## config.mk

```make
export PLATFORM = asap7
export DESIGN_NAME = clint_ctrl
export DESIGN_NICKNAME = d
export VERILOG_FILES = /design/src/rtl/clint_ctrl_pkg.sv /design/src/rtl/clint_ctrl.sv
export SDC_FILE = /design/constraint.sdc
export NUM_CORES = 1
export LEC_CHECK = 0
export BUFFER_PORTS_ARGS = -buffer_cell BUFx2_ASAP7_75t_R
export CAP_MARGIN = 5
export CORE_MARGIN = 0.5
export CORE_UTILIZATION = 45
export CORNER = TC
export CTS_BUF_LIST = BUFx4_ASAP7_75t_R BUFx8_ASAP7_75t_R BUFx16f_ASAP7_75t_R
export DETAILED_ROUTE_END_ITERATION = 8
export HOLD_SLACK_MARGIN = 15.0
export PLACE_DENSITY_LB_ADDON = 0.1
export SLEW_MARGIN = 20
export SYNTH_ARGS = -nofsm -noshare
export SYNTH_HDL_FRONTEND = slang
export SYNTH_SLANG_ARGS = --single-unit
export TNS_END_PERCENT = 20
```

## constraint.sdc

```tcl
# times in ps, capacitances in fF
create_clock -name clk -period 330 [get_ports clk]
set_input_delay 33 -clock clk [delete_from_list [all_inputs] [get_ports clk]]
set_output_delay 33 -clock clk [all_outputs]
set_load 1 [all_outputs]
```

## src/rtl/clint_ctrl_pkg.sv

```systemverilog
// ============================================================================
// Module      : clint_ctrl_pkg
// Description : Shared widths, CSR addresses, trap/return instruction
//               encodings, cause codes and state encodings for clint_ctrl.
// Revision    : 1.0 - initial release
// ============================================================================
`default_nettype none

package clint_ctrl_pkg;

   localparam int CPU_WIDTH = 32;

   // Machine-mode CSR addresses touched by the trap sequencer
   localparam logic [11:0] c_CSR_MEPC    = 12'h341;
   localparam logic [11:0] c_CSR_MCAUSE  = 12'h342;
   localparam logic [11:0] c_CSR_MSTATUS = 12'h300;
   localparam logic [11:0] c_CSR_MTVEC   = 12'h305;

   // Full 32-bit encodings of the system instructions that redirect flow
   localparam logic [CPU_WIDTH-1:0] c_INST_ECALL  = 32'h0000_0073;
   localparam logic [CPU_WIDTH-1:0] c_INST_EBREAK = 32'h0010_0073;
   localparam logic [CPU_WIDTH-1:0] c_INST_MRET   = 32'h3020_0073;

   // mcause values; every trap cause is nonzero
   localparam logic [CPU_WIDTH-1:0] c_CAUSE_ECALL  = 32'd11;
   localparam logic [CPU_WIDTH-1:0] c_CAUSE_EBREAK = 32'd3;
   localparam logic [CPU_WIDTH-1:0] c_CAUSE_EXTINT = 32'h8000_000B;

   // mstatus bit positions
   localparam int c_MIE_BIT  = 3;
   localparam int c_MPIE_BIT = 7;

   typedef enum logic [2:0] {
      S_IDLE    = 3'd0,
      S_MEPC    = 3'd1,
      S_MCAUSE  = 3'd2,
      S_MSTATUS = 3'd3,
      S_MRET    = 3'd4,
      S_ASSERT  = 3'd5
   } state_t;

   // Trap entry: MPIE takes the old MIE, MIE is cleared
   function automatic logic [CPU_WIDTH-1:0] trap_mstatus(input logic [CPU_WIDTH-1:0] ms);
      logic [CPU_WIDTH-1:0] v;
      v             = ms;
      v[c_MPIE_BIT] = ms[c_MIE_BIT];
      v[c_MIE_BIT]  = 1'b0;
      return v;
   endfunction

   // Trap return: MIE restored from MPIE, MPIE set
   function automatic logic [CPU_WIDTH-1:0] mret_mstatus(input logic [CPU_WIDTH-1:0] ms);
      logic [CPU_WIDTH-1:0] v;
      v             = ms;
      v[c_MIE_BIT]  = ms[c_MPIE_BIT];
      v[c_MPIE_BIT] = 1'b1;
      return v;
   endfunction

endpackage

`default_nettype wire

```

## src/rtl/clint_ctrl.sv

```systemverilog
// ============================================================================
// Module      : clint_ctrl
// Description : Core-local interrupt controller. Detects ECALL, EBREAK, MRET
//               and external interrupts in execute, stalls the pipeline,
//               sequences the mepc/mcause/mstatus CSR writes and issues a
//               one-cycle redirect to mtvec (trap) or mepc (return).
// Revision    : 1.0 - initial release
// ============================================================================
`default_nettype none

module clint_ctrl
   import clint_ctrl_pkg::*;
(
   input  logic                 clk,
   input  logic                 rst_n,
   input  logic [CPU_WIDTH-1:0] inst_i,
   input  logic [CPU_WIDTH-1:0] inst_addr_i,
   input  logic                 jump_flag_i,
   input  logic [CPU_WIDTH-1:0] jump_addr_i,
   input  logic [7:0]           int_flag_i,
   input  logic                 alu_busy_i,
   input  logic [CPU_WIDTH-1:0] csr_mtvec_i,
   input  logic [CPU_WIDTH-1:0] csr_mepc_i,
   input  logic [CPU_WIDTH-1:0] csr_mstatus_i,
   output logic                 hold_flag_o,
   output logic                 int_assert_o,
   output logic [CPU_WIDTH-1:0] int_addr_o,
   output logic                 we_o,
   output logic [11:0]          waddr_o,
   output logic [CPU_WIDTH-1:0] wdata_o
);

   state_t               r_state;
   logic [CPU_WIDTH-1:0] r_pc;
   logic [CPU_WIDTH-1:0] r_cause;

   logic                 w_ecall;
   logic                 w_ebreak;
   logic                 w_mret;
   logic                 w_async;
   logic                 w_trigger;

   // Trigger decode; only acted upon while the sequencer is idle
   always_comb begin
      w_ecall   = (inst_i == c_INST_ECALL);
      w_ebreak  = (inst_i == c_INST_EBREAK);
      w_mret    = (inst_i == c_INST_MRET);
      w_async   = (|int_flag_i) && csr_mstatus_i[c_MIE_BIT] && !alu_busy_i;
      w_trigger = (r_state == S_IDLE) && (w_ecall || w_ebreak || w_mret || w_async);
   end

   // Stall in the detection cycle and for the whole sequence through ASSERT
   assign hold_flag_o = (r_state != S_IDLE) || w_trigger;

   // Sequencer state plus saved-PC and cause latches
   always_ff @(posedge clk or negedge rst_n) begin
      if (!rst_n) begin
         r_state <= S_IDLE;
         r_pc    <= '0;
         r_cause <= '0;
      end else begin
         case (r_state)
            S_IDLE: begin
               if (w_ecall || w_ebreak) begin
                  r_pc    <= inst_addr_i;
                  r_cause <= w_ecall ? c_CAUSE_ECALL : c_CAUSE_EBREAK;
                  r_state <= S_MEPC;
               end else if (w_mret) begin
                  // Zero cause marks the return path for the ASSERT target mux
                  r_cause <= '0;
                  r_state <= S_MRET;
               end else if (w_async) begin
                  // Resume at the branch target when the interrupted op redirects
                  r_pc    <= jump_flag_i ? jump_addr_i : inst_addr_i;
                  r_cause <= c_CAUSE_EXTINT;
                  r_state <= S_MEPC;
               end
            end
            S_MEPC:    r_state <= S_MCAUSE;
            S_MCAUSE:  r_state <= S_MSTATUS;
            S_MSTATUS: r_state <= S_ASSERT;
            S_MRET:    r_state <= S_ASSERT;
            S_ASSERT:  r_state <= S_IDLE;
            default:   r_state <= S_IDLE;
         endcase
      end
   end

   // CSR write port and redirect decoded from the current state
   always_comb begin
      we_o         = 1'b0;
      waddr_o      = '0;
      wdata_o      = '0;
      int_assert_o = 1'b0;
      int_addr_o   = '0;
      case (r_state)
         S_MEPC: begin
            we_o    = 1'b1;
            waddr_o = c_CSR_MEPC;
            wdata_o = r_pc;
         end
         S_MCAUSE: begin
            we_o    = 1'b1;
            waddr_o = c_CSR_MCAUSE;
            wdata_o = r_cause;
         end
         S_MSTATUS: begin
            we_o    = 1'b1;
            waddr_o = c_CSR_MSTATUS;
            wdata_o = trap_mstatus(csr_mstatus_i);
         end
         S_MRET: begin
            we_o    = 1'b1;
            waddr_o = c_CSR_MSTATUS;
            wdata_o = mret_mstatus(csr_mstatus_i);
         end
         S_ASSERT: begin
            int_assert_o = 1'b1;
            int_addr_o   = (r_cause == '0) ? csr_mepc_i : csr_mtvec_i;
         end
         default: ;
      endcase
   end

endmodule

`default_nettype wire

```

# After elaboration in Yosys (flattened, before gate mapping)
# Index checks and enable logic that the tools add are counted.
# W data, S select, Z words.
# op_classes
add_sub_neg	0
mul	0
div_mod_pow	0
n_lt_le_gt_ge	0
n_eq_ne	10
shift	0
mux	18
bitwise_logic	0
reduce_logical	18
# op_table
operator	count
$mux W32	9
$pmux W32 S4	1
$eq A32 B21 Y1 const B	1
$eq A32 B30 Y1 const B	1
$eq A32 B7 Y1 const B	1
$logic_not A32 Y1	1
$pmux W10 S3	1
$pmux W3 S4	1
$mux W3	3
$reduce_or A8 Y1	1
$eq A3 B2 Y1 const B	2
$eq A3 B3 Y1 const B	2
$reduce_bool A3 Y1	2
$logic_or A1 B1 Y1	4
$mux W4	1
$ne A4 B3 Y1 const B	1
$reduce_or A4 Y1	1
$eq A3 B1 Y1 const B	1
$logic_and A1 B1 Y1	3
$logic_not A3 Y1	1
$reduce_and A3 Y1	1
$mux W1	2
$ne A2 B1 Y1 const B	1
$reduce_and A2 Y1	1
other kinds (3)	3
# word_totals
ff_bits	67
latchBits	0
ram_bits	0
rom_bits	0
inputBits	204
out_inout_bits	79
elab_cells	49
memories	0

# Logic depth before layout (Yosys ltp)
# Gate-level depths: netlist (run 1).
# depth
word_depth	7
ltp_mapped	9
depth_no_buf	6

# Worst setup path after synthesis (run 1)
# Ideal clock, no wire load.
# synth_timing
path_kind	input -> register
from	input inst_i[26]
to	register r_pc[17]
setup_ps	28.5
arrival_ps	271.4
t_required_ps	301.5
slack_ps	30.1
cell_stages	9
n_path_buf	3
path_cell_list	OR4x1 OR5x1 NOR3x2 AND3x4 BUFx6f OAI21x1 BUFx6f BUFx12f AOI22x1
# synth_between
elab_chain_cells	4
word_cells_on_any_way	8
classes_between	4 x eq/ne; 1 x mux; 3 x reduce/logical
# synth_rtl
item	line	source
start, declared	clint_ctrl.sv:16	input logic [CPU_WIDTH-1:0] inst_i,
$eq A32 B7 Y1 or $eq A32 B21 Y1 (tied branches)	clint_ctrl.sv:45, clint_ctrl.sv:46	
$logic_or A1 B1 Y1	clint_ctrl.sv:64	if (w_ecall || w_ebreak) begin
$ne A2 B1 Y1 (no source line) or $reduce_bool A2 Y1 (tied branches)	-	
$reduce_and A3 Y1 (no source line)	-	
end signal, assigned	clint_ctrl.sv:65	r_pc <= inst_addr_i;
end signal, assigned	clint_ctrl.sv:74	r_pc <= jump_flag_i ? jump_addr_i : inst_addr_i;
end, declared	clint_ctrl.sv:34	logic [CPU_WIDTH-1:0] r_pc;
# Several ways; a longest one is shown, not always the timed one.
# A chain may end at the register's enable or synchronous reset.

# Worst setup path after layout (run 1)
# layout_timing
from	register r_state[1]
to	output wdata_o[0]
# layout_between
elab_chain_cells	2
word_cells_on_any_way	5
classes_between	4 x eq/ne; 1 x mux
# layout_rtl
item	line	source
start, declared	clint_ctrl.sv:33	state_t r_state;
start signal, assigned	clint_ctrl.sv:58	r_state <= S_IDLE;
start signal, assigned	clint_ctrl.sv:67	r_state <= S_MEPC;
start signal, assigned	clint_ctrl.sv:71	r_state <= S_MRET;
$eq A3 B3 Y1, or another cell as far along	clint_ctrl.sv:96	case (r_state)
$pmux W32 S4 (*)	clint_ctrl.sv:96	
end, declared	clint_ctrl.sv:30	output logic [CPU_WIDTH-1:0] wdata_o
# Mark *: on every way between the ends. The rest lies on a longest branch, timed or not.

==> metrics.yaml, run 1 <==
status:
  status: "complete, but fails checks"
  violations: "setup timing"
clock_tree:
  htreeDepth: 2
  clockRootBuffer: "BUFx4"
  clock-sinks: 38
  cts_tree: "done"
  clock_latency_ps: 55
  path_clk_slew_ps: 23
  clk_path_buf_depth: 2
  numCtsBuffers: 5
floorplan:
  die_h_um: 12.1
  core_region_area_um2: 118
  die-area_um2: 145
  num_rows: 40
  ios: 283
  die_w_um: 12.1
  initial_core_util_pct: 46.4
timing:
  relSlewSlack_pct: 45.3
  fmax_mhz: 3010
  tightest_slew_ps: 175
  fin_tns_setup_ps: -1.77
  setup_viol: 1
  min_period_ps: 332
  finalHoldViolCount: 0
  period_share_pct: 101
  rsz0062_at_grt: "yes"
  layout_setup_ws_ps: -1.77
  final_max_slew_viol_count: 0
  whs_ps: 16.5
  finClkSkew_ps: 3.30
setup_path:
  critical_path_class: "reg -> out"
  crit_buf_inv: 4
  cpPeakStageDelay_ps: 76
  cp.arrival_ps: 299
  cp-end-kind: "output pin"
  crit_required_ps: 297
  crit_path_cell_trace: "BUFx3 > INVx1 > BUFx3 > AND3x1 > AO21x1 > AO22x1 > BUFx2"
  cp_top_family: "buffers and inverters"
  cpMaxStageDelayCell: "DFFASRHQNx1"
  start_kind: "flop"
  cp_common_cell: "BUFx3"
  path_max_fanout: 10
yosys:
  synth.cell_area_um2: 55.0
  syn_avg_cell_area_um2: 0.121
  synth_cell_types: 27
  yosysSeqAreaShare_pct: 26.2
  synth_seq_cells: 38
  ys_warn_count: 1
  netlist_instances: 453
routing:
  vias: 5564
  totalWireLength_mm: 1.52
  drtPass1Iterations: 4
  ant_nets: 0
  first_iter_violations: 78
  drc: 0
  routed_via_density: 6.40
  avgRoutedWirePerCell_um: 1.74
grt:
  grt_first_pass_wirelength_mm: 2.44
  grt_remaining_overflow: 0
  grt_max_degree: 39
  grt_pass1_vias: 5664
  grt_usage_pct: 12.5
layout:
  area.growth.synth_to_final_pct: 47.1
  fin_util_pct: 68.3
  antenna_cells: 0
  drive_above_1_share_pct: 57.8
  nets: 993
placement:
  dpl.hpwl_mm: 1.22
  gp_congestion: 0.565
  io_buffer_count: 275
power:
  p_per_area_nw_per_um2: 12600
  p_leak_uw: 0.0680
  ir_drop_uv: 5400
run:
  maxCapViolCount: 0
min_path:
  min_path_type: "in -> reg"
## path summary, 6_finish.rpt
kind                                start  slack (ps)  depth (start not counted)    endpoint
max in group asynchronous           rst_n         272                          2    r_pc[21]
setup reg to reg               r_state[0]          44                          7    r_pc[25]
setup / recovery               r_state[1]          -2                          7  wdata_o[0]
hold reg to reg                  r_pc[10]          56                          1    r_pc[10]
min in group asynchronous           rst_n          22                          2     r_pc[4]
hold / removal             inst_addr_i[4]          16                          4     r_pc[4]
## through the flow
stage                     instance area (um^2)  setup WS, ps  power, uW  instances
after global routing                      80.9         -7.37       1060        870
after CTS                                 80.8         0.831       1020        869
after global placement                    77.0          17.3        905        822
after detailed placement                  77.0          16.3        914        822
final                                     80.9         -1.77       1020        870
after floorplan                           56.8          30.1        726        496
## cell usage after synthesis
library cell	n	area, um^2
XNOR2x2	1	0.160
AO21x1	39	3.41
NAND2x1	39	3.41
OAI21x1	8	0.933
DFFASRHQNx1	38	14.4
OAI22x1	1	0.146
BUFx2	42	3.06
AOI22x1	32	4.67
OR4x1	9	0.919
OR5x1	1	0.117
NOR3x2	1	0.292
AO22x1	33	4.33
AO31x2	2	0.467
OA21x2	33	3.37
OA31x2	2	0.437
BUFx6f	2	0.292
OR3x1	3	0.262
AND3x4	1	0.204
AOI21x1	34	3.97
TIEHIx1	1	0.0437
NOR2x1	2	0.175
OR2x2	4	0.350
INVx1	43	1.88
AND2x2	71	6.21
TIELOx1	1	0.0437
BUFx12f	3	0.787
AND3x1	7	0.612
## where the power goes
group	internal, uW	leakage [uW]	switching [uW]
Sequential	237	0.00713	55.9
Combinational	348	0.0600	294
Clock	39.3	0.000912	45.2
Total	624	0.0680	395
## per-layer routing
metal	wire, um	global-route usage [%]	vias up
M1	-	-	2179
M2	502	26.2	2751
M3	713	25.4	470
M4	192	4.60	164
M5	108	4.66	0
M6	0	0	0
M7	0	0	-
## layout by cell type, fill, tap and decap left out, drive strengths merged
cell type and n:
OR3 3, OA21 33, NAND2 39, OAI22 1
AO31 2, OR2 4, TIELO 7, AO22 33
OA31 2, AND2 71, OAI21 8, INV 44
AOI22 32, AOI21 34, NOR2 2, TIEHI 38
DFFASRHQN 38, NOR3 1, BUF 340, OR5 1
OR4 9, AO21 39, XNOR2 1, AND3 8
## kinds of logic after synthesis
family / Yosys count / synth area share, %
buf+inv: 90 / 11.0
flops: 38 / 26.2
simple gates: 138 / 22.8
xor+xnor: 1 / 0.292
compound gates: 184 / 39.5
other cells: 2 / 0.159
## repair_timing
action                                 in CTS  in global routing
pin swaps                                   1                  0
setup endpoints to repair                  49                 61
gates cloned                                0                  0
gates resized for setup                     4                  0
endpoints found under the hold margin      71                  0
hold buffers                               34                  0
setup buffers                               5                  1
## final cells by class
class                           count  area [um^2]
Fill cell                         652         37.5
Multi-Input combinational cell    323         34.5
Timing Repair Buffer              333         25.0
Sequential cell                    38         14.4
Tap cell                           80         2.33
Tie cell                           45         1.97
Inverter                           43         1.88
Clock buffer                        7        0.714
Clock inverter                      1       0.0729
## tightest hold or removal path: cells and delay by family
kind,cells,cell delay [ps]
buffers and inverters,2,32
AND/OR/NAND/NOR,1,12
AO/OA/AOI/OAI,1,10
## registers in the layout, indices dropped and copies added, names as in the netlist
signal	count
r_cause	3
r_pc	32
r_state	3
(Power assumes the default switching activity.)
==> run 2: changes to the inputs <==
ABC_AREA = 1   (was default)
CORE_UTILIZATION = 47   (was 45)
==> metrics.yaml, run 2 <==
clock_tree:
  clockRootBuffer: "BUFx4"
  clock_latency_ps: 55  # about the same
  cts_tree: "done"
  clk_path_buf_depth: 2  # unchanged
  path_clk_slew_ps: 24  # about the same
  htreeDepth: 2  # unchanged
  clock-sinks: 38  # unchanged
  numCtsBuffers: 5  # unchanged
timing:
  finClkSkew_ps: 3.24  # -0.0605 ps
  period_share_pct: 102  # +1.6 points
  whs_ps: 15.1  # -1.36 ps
  fmax_mhz: 2970  # -1.6%
  setup_viol: 17  # +16
  tightest_slew_ps: 184  # +8.64 ps
  final_max_slew_viol_count: 0  # unchanged
  finalHoldViolCount: 0  # unchanged
  min_period_ps: 337  # +5.31 ps
  layout_setup_ws_ps: -7.08  # -5.31 ps
  relSlewSlack_pct: 42.6  # -2.7 points
placement:
  gp_congestion: 0.563  # -0.42%
  io_buffer_count: 275  # unchanged
  dpl.hpwl_mm: 1.25  # +2.5%
  dp_cells: 934  # +14%
routing:
  drc: 0  # unchanged
  route.m3.wl_um: 799  # +12%
  ant_nets: 0  # unchanged
  drtPass1Iterations: 4  # unchanged
  route.m4.wl_um: 189  # -1.6%
  first_iter_violations: 103  # +32%
  routed_via_density: 6.03  # -5.7%
  totalWireLength_mm: 1.63  # +7.5%
  avgRoutedWirePerCell_um: 1.59  # -9.1%
  wl_m2_um: 539  # +7.4%
  vias: 6208  # +12%
setup_path:
  crit_required_ps: 297  # about the same
  start_kind: "flop"
  cp-end-kind: "output pin"
  cp.arrival_ps: 304  # +5 ps
  cpPeakStageDelay_ps: 72  # -4 ps
  cp_top_family: "flip-flops"
  cpMaxStageDelayCell: "DFFASRHQNx1"
  crit_buf_inv: 2  # -2
  path_max_fanout: 64  # +54
  crit_path_cell_trace: "AND3x1 > BUFx10 > NAND2x1 > OA211x2 > BUFx2"
  critical_path_class: "reg -> out"
layout:
  final_cell_mix: "352 x BUFx2, 118 x INVx1, 82 x NAND2x1"
  nets: 1149  # +16%
  layout_commonest_cell: "BUFx2"
  top_regs: "r_pc x32, r_cause x3, r_state x3"
  drive_above_1_share_pct: 49.8  # -8.0 points
  regMostFlops: "r_pc"
  layoutNonFillerInstCount: 1029  # +18%
  largest_reg_flops: 32  # unchanged
  area.growth.synth_to_final_pct: 47.5
  antenna_cells: 0  # unchanged
yosys:
  yosysSeqAreaShare_pct: 23.2  # -3.0 points
  synth.cell_area_um2: 62.1  # +13%
  synthAdderAreaFrac_pct: 0  # unchanged
  synth_flop_cell: "DFFASRHQNx1"
  synth_compound_area_share_pct: 27.4  # -12 points
  synth_seq_cells: 38  # unchanged
  synth_common_cells: "119 x INVx1, 82 x NAND2x1, 73 x OAI21x1"
  synth_comb_area_leader: "simple AND/OR/NAND/NOR gates"
  yosysMostFrequentCell: "INVx1"
  ys_top_cells_by_area: "DFFASRHQNx1 23%, OAI21x1 14%, NAND2x1 12%"
  ys_warn_count: 1  # unchanged
  async_flop_share_pct: 100  # unchanged
  synth_cell_types: 27  # unchanged
  synth_largest_area_cell: "DFFASRHQNx1"
  netlist_instances: 565  # +25%
  synth_top_area_share_pct: 23.2  # -3.0 points
  syn_avg_cell_area_um2: 0.110  # -9.4%
  synth-xor-area-share_pct: 0  # -0.29 points
  yosys.area_share.simple_pct: 34.1  # +11 points
status:
  violations: "setup timing"
  status: "complete, but fails checks"
min_path:
  min_path_type: "in -> reg"
floorplan:
  ios: 283  # unchanged
  die_h_um: 12.5  # +3.7%
  die_w_um: 12.5  # +3.7%
  initial_core_util_pct: 47.9  # +1.4 points
  core_region_area_um2: 130  # +9.7%
  num_rows: 42  # +5.0%
  die-area_um2: 156  # +7.6%
power:
  p_per_area_nw_per_um2: 12100  # -3.7%
  ir_drop_uv: 4370  # -19%
  fin_total_pwr_uw: 1110  # +9.1%
  p_leak_uw: 0.0738  # +8.6%
grt:
  grt_remaining_overflow: 0  # unchanged
  grt_usage_pct: 12.3  # -0.12 points
  grt_pass1_vias: 6005  # +6.0%
  grt_max_degree: 65  # +67%
  grt_first_pass_wirelength_mm: 2.51  # +2.7%
run:
  maxCapViolCount: 0  # unchanged
run 2: power by group:
group / total (uW) / switching [uW] / internal, uW
sequential: 249 / 24.9 / 224
clock: 74.2 / 45.1 / 29.1
combinational: 790 / 427 / 362
run 2: cells by family (layout without fill, tap and decap cells):
kind of cell / count (synthesis) / count (layout)
buffers and inverters: 168 / 505
other: 2 / 45
DFF: 38 / 38
AOI/OAI and AO/OA: 147 / 147
and+or+nand+nor: 210 / 210
run 2: what timing repair did:
item / CTS / global route
pin swaps: 0 / 2
gates cloned: 0 / 2
hold endpoints to repair: 70 / 7
setup buffers: 3 / 6
endpoints found under the setup margin: 29 / 59
resized for setup: 5 / 14
hold buffers: 70 / 7
run 2: worst register-to-register path: stages (launching register included):
cell and delay (ps):
DFFASRHQNx1 73, BUFx3 27, BUFx3 17, AND3x1 30, OAI21x1 22, AOI21x1 26, BUFx6f 37, NAND2x1 31
OAI21x1 15, BUFx2 20
run 2: stage by stage:
stage               setup TNS (ps)  setup slack (ps)  utilization, %  area [um^2]
floorplan                        0              44.8               -         64.0
global placement                 0              43.5            64.7         83.9
detailed placement               0              38.4            64.7         83.9
CTS                              0              2.19            69.3         90.0
global route                 -6.68             -1.13            70.6         91.7
finish                       -87.7             -7.08            70.6         91.7
run 2: final timing paths:
check,from,end,slack (ps),cells after the start
worst max-delay path,r_cause[31],int_addr_o[3],-7,5
worst min-delay path,inst_addr_i[20],r_pc[20],15,5
worst max register to register,r_state[0],r_pc[27],17,9
worst min register to register,r_cause[1],r_cause[1],62,1
max in group asynchronous,rst_n,r_cause[1],268,2
min in group asynchronous,rst_n,r_pc[30],20,2
run 2: cell type report:
class | instances | area, um^2
Sequential cell | 38 | 14.4
Inverter | 121 | 5.34
Multi-Input combinational cell | 357 | 38.5
Tie cell | 45 | 1.97
Clock inverter | 2 | 0.117
Fill cell | 743 | 38.2
Timing Repair Buffer | 377 | 28.4
Tap cell | 84 | 2.45
Clock buffer | 5 | 0.510
run 2: layer usage:
layer | GRT usage (%) | vias up | part of all wire (%)
M5 | 4.36 | 0 | 6.4
M1 | - | 2498 | -
M2 | 26.9 | 3031 | 33
M3 | 25.6 | 506 | 49
M4 | 3.25 | 173 | 12
M7 | 0 | - | 0
M6 | 0 | 0 | 0
==> run 3: changes to the inputs <==
CELL_PAD_IN_SITES_DETAIL_PLACEMENT = 0   (was default)
CELL_PAD_IN_SITES_GLOBAL_PLACEMENT = 1   (was default)
CORE_UTILIZATION = 33   (was 47)
GPL_TIMING_DRIVEN = 1   (was default)
==> metrics.yaml, run 3 (synthesis results as in run 2) <==
status:
  status: "complete, but fails checks"
  violations: "setup timing"
setup_path:
  reg2reg_to: "r_pc[9]"
  cp-end-kind: "output pin"
  critical_path_class: "reg -> out"
  cpPeakStageDelay_ps: 77  # +5 ps
  start_kind: "flop"
  crit_path_cell_trace: "AND3x4 > AO21x2 > BUFx6f > OA21x2 > AO21x1 > BUFx3"
  cp.arrival_ps: 299  # -5 ps
  reg2reg_from: "r_state[0]"
  cp_top_family: "compound AO/OA/AOI/OAI gates"
  crit_buf_inv: 2  # unchanged
  path_max_fanout: 7  # -89%
  cpMaxStageDelayCell: "DFFASRHQNx1"
  r2r_slack_ps: 12  # -5 ps
  crit_required_ps: 297  # about the same
  reg2regPathDepth: 9  # unchanged
grt:
  grt_remaining_overflow: 0  # unchanged
  grt_usage_pct: 9.63  # -2.7 points
  grt_first_pass_wirelength_mm: 2.69  # +7.2%
  grt_max_degree: 65  # unchanged
  grt_pass1_vias: 6160  # +2.6%
timing:
  period_share_pct: 101  # -1.6 points
  relSlewSlack_pct: 36.3  # -6.3 points
  fmax_mhz: 3010  # +1.6%
  rsz0062_at_grt: "yes"
  final_max_slew_viol_count: 0  # unchanged
  layout_setup_ws_ps: -1.86  # +5.22 ps
  setup_viol: 1  # -16
  finClkSkew_ps: 3.52  # +0.275 ps
  tightest_slew_ps: 204  # +20.3 ps
  whs_ps: 14.0  # -1.14 ps
  finalHoldViolCount: 0  # unchanged
  min_period_ps: 332  # -5.22 ps
run:
  maxCapViolCount: 0  # unchanged
layout:
  largest_reg_flops: 32  # unchanged
  antenna_cells: 0  # unchanged
  nets: 1174  # +2.2%
  regMostFlops: "r_pc"
  layout_commonest_cell: "BUFx2"
  area.growth.synth_to_final_pct: 52.1
  top_regs: "r_pc x32, r_cause x3, r_state x3"
  drive_above_1_share_pct: 51.7  # +1.9 points
  regArea_um2: 14.4  # unchanged
  fill_cells: 1099  # +48%
  multi_input_comb_area_um2: 38.4  # -0.19%
  final_cell_mix: "371 x BUFx2, 115 x INVx1, 82 x NAND2x1"
routing:
  drc: 0  # unchanged
  wl_m2_um: 615  # +14%
  vias: 6262  # +0.87%
  routed_via_density: 5.85  # -3.1%
  drtPass1Iterations: 4  # unchanged
  avgRoutedWirePerCell_um: 1.63  # +3.1%
  ant_nets: 0  # unchanged
  route.m3.wl_um: 814  # +1.9%
  first_iter_violations: 130  # +26%
  totalWireLength_mm: 1.75  # +7.3%
  route.m4.wl_um: 173  # -8.5%
floorplan:
  die_h_um: 14.7  # +18%
  ios: 283  # unchanged
  core_region_area_um2: 184  # +42%
  die_w_um: 14.7  # +18%
  num_rows: 50  # +19%
  initial_core_util_pct: 33.7  # -14 points
  die-area_um2: 217  # +39%
clock_tree:
  numCtsBuffers: 5  # unchanged
  htreeDepth: 2  # unchanged
  clk_path_buf_depth: 2  # unchanged
  cts_tree: "done"
  clock-sinks: 38  # unchanged
  path_clk_slew_ps: 24  # about the same
  clockRootBuffer: "BUFx4"
  clock_latency_ps: 57  # +2 ps
power:
  p_clk_share_pct: 7.5  # +0.8 points
  p_sw_uw: 520  # +4.6%
  seqPwrFrac_pct: 20.5  # -1.9 points
  switching_share_pct: 43.1  # -1.6 points
  p_comb_share_pct: 72.0  # +1.0 points
  ir_drop_uv: 3580  # -18%
  p_int_uw: 688  # +12%
  fin_total_pwr_uw: 1210  # +8.6%
  p_per_area_nw_per_um2: 12800  # +5.3%
  p_leak_uw: 0.0770  # +4.2%
placement:
  gp_congestion: 0.593  # +5.3%
  place_ws_ps: 31.8  # -6.68 ps
  io_buffer_count: 275  # unchanged
  dpl.hpwl_mm: 1.36  # +8.7%
min_path:
  min_path_type: "in -> async"
run 3: cell count changes in the layout (fill, tap and decap cells not counted), moves of 2 or more:
cell,delta
BUFx2,+19
AND3x2,+3
BUFx3,+3
INVx1,-3
AND3x1,-2
BUFx12,+2
BUFx4,+2
INVx2,+2
run 3: per-stage QoR:
stage | area, um^2 | TNS (ps) | util (%) | std cells
floorplan | 64.0 | 0 | - | 608
global placement | 84.4 | 0 | 45.8 | 950
detailed placement | 84.4 | 0 | 45.8 | 950
CTS | 92.8 | -2.90 | 50.3 | 1058
global route | 94.5 | -14.9 | 51.2 | 1071
finish | 94.5 | -1.86 | 51.2 | 1071
run 3: worst max-delay path by stage:
stage	slack, ps	cells past startpoint	end	from
final	-2	6	wdata_o[7]	r_state[0]
after CTS	-1	6	wdata_o[7]	r_state[1]
after detailed placement	32	10	r_pc[28]	inst_i[24]
after floorplan	45	7	r_cause[1]	r_state[1]
after global routing	-7	6	wdata_o[7]	r_state[0]
after global placement	36	10	r_pc[6]	inst_i[24]
run 3: what timing repair did:
| item | in CTS | in global routing |
|---|---|---|
| pin swaps | 1 | 2 |
| gates resized for setup | 8 | 21 |
| setup endpoints to repair | 65 | 63 |
| setup buffers | 2 | 11 |
| hold buffers | 97 | 0 |
| endpoints found under the hold margin | 70 | 0 |
| cloned | 1 | 2 |
run 3: layout make-up:
type | instances | area share, %
clock buffer | 7 | 0.833
clock inverter | 1 | 0.0617
inverter | 121 | 5.69
multi-input combinational | 357 | 40.6
sequential | 38 | 15.2
tap | 100 | 3.09
tie | 45 | 2.08
timing repair buffer | 402 | 32.3
run 3: worst register-to-register path: cells and delay by family (launching register included):
| family | cells | stage delay [ps] |
|---|---|---|
| AND/OR/NAND/NOR | 2 | 62 |
| buffers and inverters | 4 | 114 |
| AO/OA/AOI/OAI | 3 | 52 |
| flip-flops | 1 | 75 |
run 3: routing by layer:
metal  global-route usage (%)  part of all wire [%]
M3                       19.0                    47
M2                       20.4                    35
M4                       3.19                   9.9
M5                       4.66                   8.4
M6                          0                     0
M7                          0                     0
run 3: power by group through the flow:
stage | Combinational (uW) | Clock, uW | Sequential (uW)
5_1_grt | 916 | 97.0 | 250
4_1_cts | 808 | 93.7 | 252
6_report | 870 | 91.1 | 247
3_3_place_gp | 704 | 0 | 258
3_5_place_dp | 709 | 0 | 259
2_1_floorplan | 525 | 0 | 254
